===== src/rtl/serial_pattern_seq.sv =====
// Serialises a captured pattern LSB-first for 1 + repeat_cnt passes, then pulses done.
// Optional SEQ_PARITY_EN appends an even-parity bit after every pass.
module serial_pattern_seq #(
    parameter int unsigned WIDTH = 8,
    parameter int unsigned CNT_W = 4
) (
    input  logic             clk,
    input  logic             reset,
    input  logic             start,
    output logic             ready,
    input  logic [WIDTH-1:0] pattern,
    input  logic [CNT_W-1:0] repeat_cnt,
    input  logic             abort,
    output logic             d_out,
    output logic             d_valid,
    output logic             busy,
    output logic             done
);

    localparam int unsigned      IDX_W    = (WIDTH > 1) ? $clog2(WIDTH) : 1;
    localparam logic [IDX_W-1:0] LAST_IDX = IDX_W'(WIDTH - 1);

    typedef enum logic [1:0] {
        S_IDLE   = 2'd0,
        S_SHIFT  = 2'd1,
`ifdef SEQ_PARITY_EN
        S_PARITY = 2'd2,
`endif
        S_DONE   = 2'd3
    } state_t;

    state_t           r_state, w_state_nx;
    logic [WIDTH-1:0] r_pat, w_pat_nx;
    logic [CNT_W-1:0] r_rep, w_rep_nx;
    logic [IDX_W-1:0] r_idx, w_idx_nx, w_idx_inc;
    logic             r_d_out, r_d_valid, r_busy, r_done, r_ready;
    logic             w_d_out_nx, w_d_valid_nx, w_busy_nx, w_done_nx, w_ready_nx;
    logic             w_pass_end;

    assign w_idx_inc = r_idx + IDX_W'(1);

    // Outputs are computed for the next state and registered, so they are
    // valid in the same cycle the state they describe is current.
    always_comb begin
        w_state_nx   = r_state;
        w_pat_nx     = r_pat;
        w_rep_nx     = r_rep;
        w_idx_nx     = r_idx;
        w_d_out_nx   = 1'b0;
        w_d_valid_nx = 1'b0;
        w_busy_nx    = 1'b0;
        w_done_nx    = 1'b0;
        w_ready_nx   = 1'b0;
        w_pass_end   = 1'b0;

        case (r_state)
            S_IDLE: begin
                if (start) begin
                    w_pat_nx     = pattern;
                    w_rep_nx     = repeat_cnt;
                    w_idx_nx     = '0;
                    w_state_nx   = S_SHIFT;
                    w_d_out_nx   = pattern[0];
                    w_d_valid_nx = 1'b1;
                    w_busy_nx    = 1'b1;
                end else begin
                    w_ready_nx   = 1'b1;
                end
            end
            S_SHIFT: begin
                if (abort) begin
                    w_state_nx = S_IDLE;
                    w_ready_nx = 1'b1;
                end else if (r_idx == LAST_IDX) begin
`ifdef SEQ_PARITY_EN
                    w_state_nx   = S_PARITY;
                    w_d_out_nx   = ^r_pat;
                    w_d_valid_nx = 1'b1;
                    w_busy_nx    = 1'b1;
`else
                    w_pass_end   = 1'b1;
`endif
                end else begin
                    w_idx_nx     = w_idx_inc;
                    w_d_out_nx   = r_pat[w_idx_inc];
                    w_d_valid_nx = 1'b1;
                    w_busy_nx    = 1'b1;
                end
            end
`ifdef SEQ_PARITY_EN
            S_PARITY: begin
                if (abort) begin
                    w_state_nx = S_IDLE;
                    w_ready_nx = 1'b1;
                end else begin
                    w_pass_end = 1'b1;
                end
            end
`endif
            S_DONE: begin
                w_state_nx = S_IDLE;
                w_ready_nx = 1'b1;
            end
            default: begin
                w_state_nx = S_IDLE;
                w_ready_nx = 1'b1;
            end
        endcase

        // End of a pass: restart at bit 0 while repeats remain, else finish.
        if (w_pass_end) begin
            if (r_rep != '0) begin
                w_rep_nx     = r_rep - CNT_W'(1);
                w_idx_nx     = '0;
                w_state_nx   = S_SHIFT;
                w_d_out_nx   = r_pat[0];
                w_d_valid_nx = 1'b1;
                w_busy_nx    = 1'b1;
            end else begin
                w_state_nx   = S_DONE;
                w_done_nx    = 1'b1;
            end
        end
    end

    always_ff @(posedge clk) begin
        if (reset) begin
            r_state   <= S_IDLE;
            r_pat     <= '0;
            r_rep     <= '0;
            r_idx     <= '0;
            r_d_out   <= 1'b0;
            r_d_valid <= 1'b0;
            r_busy    <= 1'b0;
            r_done    <= 1'b0;
            r_ready   <= 1'b1;
        end else begin
            r_state   <= w_state_nx;
            r_pat     <= w_pat_nx;
            r_rep     <= w_rep_nx;
            r_idx     <= w_idx_nx;
            r_d_out   <= w_d_out_nx;
            r_d_valid <= w_d_valid_nx;
            r_busy    <= w_busy_nx;
            r_done    <= w_done_nx;
            r_ready   <= w_ready_nx;
        end
    end

    assign d_out   = r_d_out;
    assign d_valid = r_d_valid;
    assign busy    = r_busy;
    assign done    = r_done;
    assign ready   = r_ready;

endmodule


===== config.mk =====
export PLATFORM = ihp-sg13g2
export DESIGN_NAME = serial_pattern_seq
export DESIGN_NICKNAME = d
export VERILOG_FILES = /design/src/rtl/serial_pattern_seq.sv
export SDC_FILE = /design/constraint.sdc
export NUM_CORES = 1
export LEC_CHECK = 0
export BUFFER_PORTS_ARGS = -buffer_cell sg13g2_buf_2
export CORE_MARGIN = 17
export CORE_UTILIZATION = 45
export DETAILED_ROUTE_END_ITERATION = 7
export PLACE_DENSITY = 0.65
export REMOVE_ABC_BUFFERS = 1
export SETUP_SLACK_MARGIN = 0.5
export SLEW_MARGIN = 20
export SYNTH_ARGS = -nofsm -noshare
export SYNTH_HDL_FRONTEND = slang
export SYNTH_SLANG_ARGS = --single-unit

===== constraint.sdc =====
create_clock -name clk -period 1.6 [get_ports clk]
set_input_delay 0.16 -clock clk [delete_from_list [all_inputs] [get_ports clk]]
set_output_delay 0.16 -clock clk [all_outputs]
set_load 0.01 [all_outputs]

Word-level counts from Yosys, hierarchy flattened
Index checks and enable logic that the tools add are counted.
{"block": "word_totals", "rom_bits": 0, "wordCells": 57, "latchBits": 0, "register_bits": 21, "ramBits": 0, "memories": 0}
{"block": "op_classes", "n_div": 0, "n_bitwise": 1, "eq_ne": 4, "shift": 0, "n_mux": 36, "addsub": 2, "order_cmp": 1, "mul": 0, "n_reduce_logical": 5}
{"cell": "1-bit 2-to-1 mux", "n": 17}
{"cell": "4-bit 2-to-1 mux", "n": 4}
{"cell": "3-bit 2-to-1 mux", "n": 5}
{"cell": "2-bit 2-to-1 mux", "n": 4}
{"cell": "3-bit != test (second input constant)", "n": 2}
{"cell": "1-bit case mux with 2 select lines", "n": 3}
{"cell": "3-bit case mux with 2 select lines", "n": 1}
{"cell": "3-bit by 4-bit < comparator with 1-bit output (second input constant)", "n": 1}
{"cell": "2-bit case mux with 2 select lines", "n": 1}
{"cell": "2-bit AND reduction", "n": 2}
{"cell": "4-bit nonzero test", "n": 1}
{"cell": "4-bit by 1-bit subtractor with 4-bit output (second input constant)", "n": 1}
{"cell": "3-bit by 1-bit adder with 3-bit output (second input constant)", "n": 1}
{"cell": "1-bit binary-select mux with 3-bit select", "n": 1}
{"cell": "3-bit equality test (second input constant)", "n": 1}
{"cell": "2-bit by 1-bit equality test with 1-bit output (second input constant)", "n": 1}
{"cell": "2-bit zero test", "n": 1}
{"cell": "2-bit OR reduction", "n": 1}
{"cell": "1-bit inverter", "n": 1}

Logic depth before layout (Yosys ltp)
Gate-level depths: netlist (run 1).
{"block": "depth", "ltp_word": 8, "ltp_mapped": 6, "mapped_depth_nobuf": 5}

Worst setup path after synthesis (run 1)
No wires, ideal clock.
{"block": "synth_path", "kind": "reg-to-reg", "from": "register r_idx[1]", "to": "register r_rep[1]", "setup_ps": 126, "path_stages_with_launch": 6, "required_time_ps": 1474, "synth_period_minus_slack_ps": 1019, "slack_ps": 581, "arrival_ps": 893, "path_buffers": 0, "path_cell_list": "dfrbpq_1 > nand3_1 > nor4_2 > nor2b_2 > nand3b_1 > a21oi_2"}
{"block": "synth_via", "elab_chain_len": 5}
{"element": "from (decl)", "line_no": "35", "source": "logic [IDX_W-1:0] r_idx, w_idx_nx, w_idx_inc;"}
{"element": "from (signal assigned)", "line_no": "141", "source": "r_idx <= w_idx_nx;"}
{"element": "3-bit equality test", "line_no": "74", "source": "end else if (r_idx == LAST_IDX) begin"}
{"element": "1-bit 2-to-1 mux", "line_no": "74"}
{"element": "1-bit 2-to-1 mux", "line_no": "71", "source": "if (abort) begin"}
{"element": "1-bit 2-to-1 mux", "line_no": "56", "source": "case (r_state)"}
{"element": "4-bit 2-to-1 mux", "line_no": "111", "source": "if (w_pass_end) begin"}
{"element": "to (signal assigned)", "line_no": "140", "source": "r_rep <= w_rep_nx;"}
{"element": "to (decl)", "line_no": "34", "source": "logic [CNT_W-1:0] r_rep, w_rep_nx;"}
Every way passes these cells.
A chain may end at the register's enable or synchronous reset.

Final worst setup path (run 1)
{"block": "layout_path", "from": "register r_idx[0]", "to": "register r_state[1]"}
{"block": "layout_via", "elab_chain_len": 6, "word_cells_on_any_way": 8}
{"element": "3-bit equality test *", "line_no": "74"}
{"element": "1-bit 2-to-1 mux *", "line_no": "74"}
{"element": "1-bit 2-to-1 mux *", "line_no": "71"}
{"element": "1-bit 2-to-1 mux *", "line_no": "56"}
{"element": "3-bit != test (no line)"}
{"element": "2-bit AND reduction (no line)"}
{"element": "to (signal assigned)", "line_no": "138", "source": "r_state <= w_state_nx;"}
{"element": "to (decl)", "line_no": "32", "source": "state_t r_state, w_state_nx;"}
Mark *: on every way between the ends. The rest lies on a longest branch, timed or not.

==> impl_metrics.json, run 1 <==
{
  "hp-class": "input port to flop",
  "dr_wl_metal3_um": 1530,
  "rsz0062_at_grt": "true",
  "nNetsFinal": 190,
  "clkLatencyLatePin_ns": 0.20,
  "cp_top_family": "buffers and inverters",
  "grt_pass1_vias": 922,
  "nFillCells": 224,
  "p_per_area_nw_per_um2": 420,
  "hold_viol": 0,
  "antenna_found_initial": 0,
  "grt_overflow_total": 0,
  "yosys.area.top_type": "dfrbpq_1",
  "vdd_ir_drop_max_uv": 4890,
  "cts-htree-levels": 2,
  "cp_max_fo": 6,
  "ys_seq_area_share_pct": 53.7,
  "synth_common_cells": "dfrbpq_1 (21), nand2_1 (18), a21oi_1 (12)",
  "ys_warn_count": 1,
  "start_util_pct": 48.9,
  "grt_start_max_net_pins": 9,
  "first_pass_iters": 4,
  "die_y_um": 99.3,
  "power_mw": 1.02,
  "critPathSlowestCell": "dfrbpq_2",
  "wl_per_cell_um": 20.8,
  "cts_buffer_depth": 2,
  "path_cells": "nand3_1 > buf_4 > buf_1 > buf_2 > nor3_2 > buf_1 > inv_2 > nor3_2",
  "synthTopCellsByArea": "dfrbpq_1 (54%), nand2_1 (6.8%), a21oi_1 (5.7%), nand2b_1 (2.8%), nor2_1 (2.7%)",
  "skew_ns": 0.00610,
  "drt-total-wl_um": 3630,
  "crit_path_end_kind": "flop",
  "hpwl_um": 2600,
  "wl_metal4_um": 114,
  "die_x_um": 99.3,
  "tapCellCount": 0,
  "clk_pin_slew_ns": 0.07,
  "grt_use_total_pct": 5.30,
  "portBuffers": 20,
  "yosysMostFrequentCell": "dfrbpq_1",
  "outcome": "finished, final reports clean",
  "avgSynthCellArea_sq_um": 16.7,
  "drtIter0Drc": 54,
  "remaining_drc_errors": 0,
  "crit_buf_inv": 5,
  "syn2layout_area_growth_pct": 26.0,
  "worst_pin_slew_ns": 0.233,
  "cts_tree": "done",
  "cts_hold_buf": 0,
  "clock_sinks": 21,
  "ys_seq_elements": 21,
  "worst-r2r-setup-slack_ns": 0.48,
  "setup_violations": 0,
  "vias": 945,
  "drv_fanout": 0,
  "highest_layer": "Metal4",
  "ios": 21,
  "ant_nets": 0,
  "rows": 16,
  "vias_per_cell": 5.40,
  "max-slew-margin-rel_pct": 90.7,
  "yosysUniqueCellTypes": 26,
  "dpl_worst_slack_ns": 0.443,
  "metal2_length_um": 1990,
  "netlist.area_leader.share_pct": 53.7,
  "synth_area_sq_um": 1920,
  "fin_crit_sh_pct": 70.0,
  "drive_above_1_share_pct": 22.9,
  "power_leakage_nw": 100,
  "maxCapViolCount": 0,
  "startpoint_type": "flop",
  "cts-buffers-inserted": 5,
  "synthCells": 115,
  "gp_congestion": 0.474,
  "grt_first_pass_wirelength_um": 5410,
  "n_antenna_cell": 0,
  "layout_setup_ws_ns": 0.480,
  "period_needed_ns": 1.12,
  "coreArea_sq_um": 3920,
  "setup.worst_path.class": "flop to flop",
  "fmax_ghz": 0.893,
  "timing.setup.tns_ns": 0,
  "cpPeakStageDelay_ns": 0.23,
  "slew_viol_final": 0,
  "cp.required_ns": 1.67,
  "cts_root_buf": "buf_2",
  "die_area_sq_um": 9850,
  "synth_flop_cell": "dfrbpq_1",
  "cp.arrival_ns": 1.19
}
## layout by cell type (no fill, tap or decap)
cell type,instances
a21oi_2,2
nor2_2,1
nand2_1,18
nand2b_1,6
or4_1,1
a21oi_1,11
a221oi_1,3
nor3_1,2
nor4_1,2
nand3_1,4
a21o_1,2
and3_1,1
nand3b_1,2
nor4_2,1
o21ai_1,4
inv_2,1
nor3_2,3
nand4_1,2
mux2_1,1
buf_1,15
nor2b_2,2
dfrbpq_2,2
inv_1,7
nor2b_1,5
nor2_1,6
a22oi_1,3
dfrbpq_1,19
buf_4,1
tiehi,21
buf_2,27
## metal layers
layer | global-route usage (%) | up-vias
Metal4 | 0.302 | 0
Metal1 | - | 511
Metal2 | 13.0 | 419
Metal3 | 8.44 | 15
Metal5 | 0 | -
## repair_timing
action / in CTS / in global routing
resized for setup: 2 / 8
setup endpoints to repair: 3 / 11
setup buffers: 5 / 5
pin swaps: 2 / 4
cloned: 0 / 0
## final timing paths
path | from | to | cells past startpoint
setup / recovery | r_idx[0] | r_state[1] | 8
hold / removal | pattern[3] | r_pat[3] | 3
setup reg to reg | r_idx[0] | r_state[1] | 8
hold reg to reg | r_pat[2] | r_pat[2] | 2
## final cells by class
type / count / area (sq um) / share of cell area, %
clock buffer: 5 / 45.4 / 1.88
clock inverter: 3 / 16.3 / 0.676
inverter: 5 / 29.0 / 1.20
multi-input combinational: 82 / 816 / 33.8
sequential: 21 / 1030 / 42.7
tie: 21 / 152 / 6.31
timing repair buffer: 38 / 323 / 13.4
## state kept, by name (all words and copies together) (netlist names)
register and cells:
busy 1, done 1, r_state 2, r_idx 3, d_out 1, r_rep 4, r_pat 8, ready 1
## through the flow
step	instances	area, sq um	util [%]	hold WS (ns)
after global routing	175	2410	61.6	0.0991
after global placement	157	2230	57.0	0.288
after CTS	170	2340	59.7	0.118
after floorplan	129	1990	-	0.210
after detailed placement	157	2230	57.0	0.296
final	175	2410	61.6	0.122
## cell families after synthesis
family	share of synthesized area [%]
multiplexers	0.947
flip-flops	53.7
AND/OR/NAND/NOR	26.4
AO/OA/AOI/OAI	13.6
buffers and inverters	4.92
other	0.379
## where the power goes
group / switching, mW / internal (mW)
registers: 0.0102 / 0.732
logic: 0.0509 / 0.0375
clock network: 0.116 / 0.0681
total: 0.177 / 0.838
## worst register-to-register path, stage delays in order, from the launching register on
cell and delay, ns:
dfrbpq_2 0.23, nand3_1 0.10, buf_4 0.10, buf_1 0.08, buf_2 0.09, nor3_2 0.15
buf_1 0.12, inv_2 0.04, nor3_2 0.08
Power figures use the tool's default switching activity.
==> inputs of run 2 (changes only) <==
--- a/config.mk
+++ b/config.mk
@@ -9,7 +9,7 @@
 export CORE_MARGIN = 17
 export CORE_UTILIZATION = 45
 export DETAILED_ROUTE_END_ITERATION = 7
-export PLACE_DENSITY = 0.65
+export PLACE_DENSITY = 0.68
 export REMOVE_ABC_BUFFERS = 1
 export SETUP_SLACK_MARGIN = 0.5
 export SLEW_MARGIN = 20
==> constraint.sdc (replaced) <==
create_clock -name clk -period 1 [get_ports clk]
set_input_delay 0.1 -clock clk [delete_from_list [all_inputs] [get_ports clk]]
set_output_delay 0.1 -clock clk [all_outputs]
set_load 0.01 [all_outputs]
==> run 2 against run 1 <==
  * The flow now finishes with violations (negative setup slack)
  * Sequential cell count is the same
  * Combinational power grew to 2.5 times the previous value
  * Design area up 14%
  * First-iteration DRC count shrank 5.6%
  * Maximum frequency rose by 10%
  * Power grew 69%
  * Setup slack worse by 0.50 ns
  * Non-clock buffer count increased by 14
  * Critical path type unchanged
  * Largest cell class unchanged
==> impl_metrics.json, run 2 (same netlist as run 1, synthesis figures left out) <==
{
  "period_needed_ns": 1.02,
  "regMostFlops": "r_pat",
  "hpwl_um": 2780,
  "cp.arrival_ns": 1.08,
  "clkLatencyLatePin_ns": 0.20,
  "wl_per_cell_um": 21.8,
  "hp-class": "input port to flop",
  "syn2layout_area_growth_pct": 44.0,
  "cp.required_ns": 1.06,
  "portBuffers": 20,
  "grt_start_max_net_pins": 9,
  "rows": 16,
  "grt_pass1_vias": 1014,
  "crit_buf_inv": 4,
  "drv_fanout": 0,
  "startpoint": "r_idx[2]",
  "endpoint": "done",
  "tapCellCount": 0,
  "clk_pin_slew_ns": 0.07,
  "fmax_ghz": 0.983,
  "antenna_found_initial": 0,
  "vias": 1043,
  "fin_crit_sh_pct": 102,
  "die_y_um": 99.3,
  "grt_overflow_total": 0,
  "r2r_cells": 7,
  "cpPeakStageDelay_ns": 0.20,
  "skew_ns": 0.0117,
  "cp_top_family": "simple AND/OR/NAND/NOR gates",
  "reg2reg_from": "r_idx[2]",
  "start_util_pct": 48.9,
  "layout_setup_ws_ns": -0.0174,
  "dr_wl_metal3_um": 1680,
  "reg_top3": "r_pat: 8 flops, r_rep: 4 flops, r_idx: 3 flops",
  "power_mw": 1.71,
  "maxCapViolCount": 0,
  "path_cells": "nand3_1 > buf_1 > buf_1 > buf_2 > nor3_2 > inv_1 > nor3_1",
  "grt_first_pass_wirelength_um": 6210,
  "crit_path_end_kind": "flop",
  "gp_congestion": 0.470,
  "max-slew-margin-rel_pct": 91.3,
  "min_delay_path_depth": 3,
  "ant_nets": 0,
  "dp.cells": 165,
  "cts_root_buf": "buf_2",
  "cts-buffers-inserted": 5,
  "cts_buffer_depth": 2,
  "first_pass_iters": 4,
  "drt-total-wl_um": 4110,
  "power_leakage_nw": 89.8,
  "rr_endpoint": "done",
  "cp_max_fo": 3,
  "cts_tree": "done",
  "die_area_sq_um": 9850,
  "clock_sinks": 21,
  "coreArea_sq_um": 3920,
  "worst-r2r-setup-slack_ns": -0.02,
  "setup.worst_path.class": "flop to flop",
  "ios": 21,
  "grt_use_total_pct": 5.91,
  "violations": "negative setup slack",
  "highest_layer": "Metal4",
  "vdd_ir_drop_max_uv": 9160,
  "die_x_um": 99.3,
  "final_common_cell": "buf_2",
  "critPathSlowestCell": "dfrbpq_1",
  "cts-htree-levels": 2,
  "vias_per_cell": 5.52,
  "final_cell_mix": "buf_2 (33), tiehi (21), buf_1 (17), dfrbpq_1 (15), nand2_2 (13)",
  "worst_pin_slew_ns": 0.219,
  "crit_top_cell": "buf_1",
  "metal2_length_um": 2350,
  "instances_no_fill": 189,
  "cp_num_cells": 7,
  "drive_above_1_share_pct": 42.3,
  "startpoint_type": "flop",
  "n_antenna_cell": 0,
  "setup_violations": 6,
  "largest_reg_flops": 8,
  "drtIter0Drc": 51,
  "cts_hold_buf": 0,
  "remaining_drc_errors": 0,
  "rsz0062_at_grt": "true",
  "slew_viol_final": 0,
  "nNetsFinal": 204,
  "outcome": "finished, violations left",
  "wl_metal4_um": 84,
  "hold_viol": 0,
  "p_per_area_nw_per_um2": 620
}
## run 2: cell count changes in the layout (fill, tap and decap cells not counted), moves of 4 or more
cell,delta
nand2_2,+13
buf_2,+6
nand2_1,-13
a21oi_1,-8
dfrbpq_1,-4
a21oi_2,+8
dfrbpq_2,+4
buf_8,+7
## run 2: cell type report
type,instances,area (sq um)
Multi-Input combinational cell,82,936
Tie cell,21,152
Clock inverter,3,16.3
Timing Repair Buffer,52,543
Sequential cell,21,1040
Inverter,5,27.2
Fill cell,190,1160
Clock buffer,5,45.4
## run 2: layer usage
| metal | vias to the layer above | GRT usage (%) |
|---|---|---|
| Metal1 | 537 | - |
| Metal2 | 483 | 15.9 |
| Metal3 | 23 | 8.63 |
| Metal4 | 0 | 0 |
| Metal5 | - | 0 |
## run 2: worst min-delay path by stage
stage / from / to / slack (ns)
5_1_grt: pattern[2] / r_pat[2] / 0.04
3_5_place_dp: pattern[6] / r_pat[6] / 0.27
4_1_cts: pattern[2] / r_pat[2] / 0.07
6_report: pattern[2] / r_pat[2] / 0.07
3_3_place_gp: pattern[6] / r_pat[6] / 0.27
2_1_floorplan: reset / r_rep[1] / 0.15
## run 2: repair_timing
item	CTS	global route
endpoints found under the setup margin	26	26
setup buffers	8	8
resized for setup	16	37
pin swaps	6	19
## run 2: worst reg2reg max path, stage by stage, from the launching register on
cell	delay, ns
dfrbpq_1	0.20
nand3_1	0.13
buf_1	0.10
buf_1	0.06
buf_2	0.08
nor3_2	0.12
inv_1	0.08
nor3_1	0.10
## run 2: where the power goes
| part | internal, mW | total [mW] | switching, mW |
|---|---|---|---|
| logic | 0.113 | 0.222 | 0.108 |
| registers | 1.18 | 1.19 | 0.0191 |
| clock network | 0.109 | 0.295 | 0.185 |
| total | 1.40 | 1.71 | 0.313 |
## run 2: per-stage QoR
| stage | hold slack (ns) | cell area, sq um | setup TNS (ns) | utilization (%) | setup slack, ns |
|---|---|---|---|---|---|
| CTS | 0.0659 | 2500 | 0 | 63.8 | 0.0382 |
| global placement | 0.272 | 2300 | 0 | 58.7 | 0.0439 |
| floorplan | 0.150 | 1990 | -0.111 | - | -0.0796 |
| finish | 0.0653 | 2760 | -0.0501 | 70.4 | -0.0174 |
| detailed placement | 0.274 | 2300 | 0 | 58.7 | 0.0227 |
| global route | 0.0415 | 2760 | -0.605 | 70.4 | -0.0884 |
==> inputs of run 3 (changes only) <==
--- a/config.mk
+++ b/config.mk
@@ -6,10 +6,12 @@
 export NUM_CORES = 1
 export LEC_CHECK = 0
 export BUFFER_PORTS_ARGS = -buffer_cell sg13g2_buf_2
+export CELL_PAD_IN_SITES_DETAIL_PLACEMENT = 1
+export CELL_PAD_IN_SITES_GLOBAL_PLACEMENT = 1
 export CORE_MARGIN = 17
-export CORE_UTILIZATION = 45
+export CORE_UTILIZATION = 30
 export DETAILED_ROUTE_END_ITERATION = 7
-export PLACE_DENSITY = 0.68
+export PLACE_DENSITY = 0.58
 export REMOVE_ABC_BUFFERS = 1
 export SETUP_SLACK_MARGIN = 0.5
 export SLEW_MARGIN = 20
==> run 3 against run 2 <==
  * The flow now finishes without violations
  * Global-route usage fell by 1.4 points
  * Combinational power decreased by 8%
  * Critical path depth rose by 1
  * Critical path type unchanged
==> impl_metrics.json, run 3 (same netlist as run 1, synthesis figures left out) <==
{
  "crit_buf_inv": 4,
  "grt_first_pass_wirelength_um": 6290,
  "portBuffers": 20,
  "layout_setup_ws_ns": 0.0628,
  "die_x_um": 114,
  "setup.worst_path.class": "flop to flop",
  "wl_per_cell_um": 21.0,
  "nFillCells": 436,
  "startpoint_type": "flop",
  "r2r_cells": 8,
  "first_pass_iters": 4,
  "outcome": "finished, final reports clean",
  "die_area_sq_um": 13000,
  "setup_violations": 0,
  "critPathSlowestCell": "dfrbpq_2",
  "final_common_cell": "buf_2",
  "coreArea_sq_um": 5990,
  "reg_top3": "r_pat: 8 flops, r_rep: 4 flops, r_idx: 3 flops",
  "hpwl_um": 3020,
  "drv_fanout": 0,
  "dp.cells": 168,
  "path_cells": "buf_8 > nor2b_2 > nor2b_2 > buf_1 > buf_2 > buf_8 > nand2_2 > a21oi_2",
  "slew_viol_final": 0,
  "n_antenna_cell": 0,
  "power_leakage_nw": 199,
  "cpPeakStageDelay_ns": 0.20,
  "power_mw": 1.80,
  "cp_max_fo": 5,
  "min_delay_path_depth": 3,
  "start_util_pct": 32.0,
  "p_per_area_nw_per_um2": 660,
  "final_cell_mix": "buf_2 (26), tiehi (21), buf_1 (19), dfrbpq_1 (13), nand2_1 (10)",
  "grt_pass1_vias": 1061,
  "max-slew-margin-rel_pct": 90.6,
  "clkLatencyLatePin_ns": 0.19,
  "worst-r2r-setup-slack_ns": 0.06,
  "skew_ns": 0.00339,
  "clock_sinks": 21,
  "worstHoldStart": "pattern[4]",
  "dpl_worst_slack_ns": 0.00671,
  "cts_tree": "done",
  "instances_no_fill": 188,
  "fin_crit_sh_pct": 93.7,
  "cts-htree-levels": 2,
  "fin_util_pct": 45.5,
  "drtIter0Drc": 30,
  "whs_endpoint": "r_pat[4]",
  "period_needed_ns": 0.937,
  "rr_endpoint": "r_pat[3]",
  "gp_congestion": 0.468,
  "nNetsFinal": 203,
  "maxCapViolCount": 0,
  "drive_above_1_share_pct": 38.8,
  "remaining_drc_errors": 0,
  "vias": 948,
  "fmax_ghz": 1.07,
  "cts_root_buf": "buf_4",
  "cts_buffer_depth": 2,
  "ios": 21,
  "reg2reg_from": "r_state[0]",
  "cp_top_family": "buffers and inverters",
  "die_y_um": 114,
  "antenna_found_initial": 0,
  "vdd_ir_drop_max_uv": 5970,
  "regMostFlops": "r_pat",
  "hold_ws_ns": 0.0764,
  "grt_use_total_pct": 4.55,
  "hold_viol": 0,
  "vias_per_cell": 5.04,
  "worst_pin_slew_ns": 0.236,
  "cp.arrival_ns": 1.00,
  "syn2layout_area_growth_pct": 42.1,
  "cp.required_ns": 1.07,
  "cts-buffers-inserted": 5,
  "ant_nets": 0,
  "rsz0062_at_grt": "true",
  "clk_pin_slew_ns": 0.04,
  "tapCellCount": 0,
  "largest_reg_flops": 8,
  "cts_hold_buf": 0,
  "grt_start_max_net_pins": 9,
  "grt_overflow_total": 0,
  "hp-class": "input port to flop",
  "crit_path_end_kind": "flop",
  "rows": 20,
  "drt-total-wl_um": 3950
}
## run 3: changes by cell type in the layout (fill, tap and decap cells not counted), sizes merged
cell,change
buf,-1
## run 3: per-stage QoR
step,TNS (ns),cell area [sq um]
2_1_floorplan,-0.111,1990
3_3_place_gp,-0.0103,2310
3_5_place_dp,0,2310
4_1_cts,0,2550
5_1_grt,-0.000618,2720
6_report,0,2720
## run 3: final cells by class
type / instances / area [sq um] / area share, %
clock buffers: 5 / 72.6 / 2.66
flip-flops and latches: 21 / 1040 / 38.3
repair buffers: 51 / 506 / 18.6
inverters: 5 / 29.0 / 1.07
clock inverters: 3 / 16.3 / 0.600
tie cells: 21 / 152 / 5.60
multi-input cells: 82 / 904 / 33.2
## run 3: worst max-delay path by stage
stage / startpoint / slack [ns] / endpoint / depth (start not counted)
4_1_cts: r_idx[0] / 0.02 / r_rep[2] / 5
2_1_floorplan: r_idx[0] / -0.08 / r_rep[1] / 5
6_report: r_state[0] / 0.06 / r_pat[3] / 8
3_5_place_dp: r_state[0] / 0.007 / r_rep[2] / 5
3_3_place_gp: r_state[0] / -0.01 / r_rep[2] / 5
5_1_grt: r_idx[1] / -0.0006 / r_rep[3] / 6
## run 3: repair_timing
action / in CTS / in global routing
pin swaps: 7 / 19
setup endpoints to repair: 26 / 26
setup buffers: 8 / 4
resized for setup: 21 / 29
## run 3: power breakdown
group / switching, mW / internal [mW]
clock network: 0.199 / 0.193
registers: 0.0181 / 1.18
logic: 0.0979 / 0.106
## run 3: worst min-delay path: stages
cell	delay (ns)
buf_2	0.06
nand2_2	0.03
a21oi_2	0.04
## run 3: layer usage
layer | vias up | wire length [um] | GRT usage (%)
Metal3 | 2 | 1770 | 7.80
Metal1 | 543 | - | -
Metal4 | 0 | 18 | 0
Metal5 | - | 0 | 0
Metal2 | 403 | 2160 | 10.7
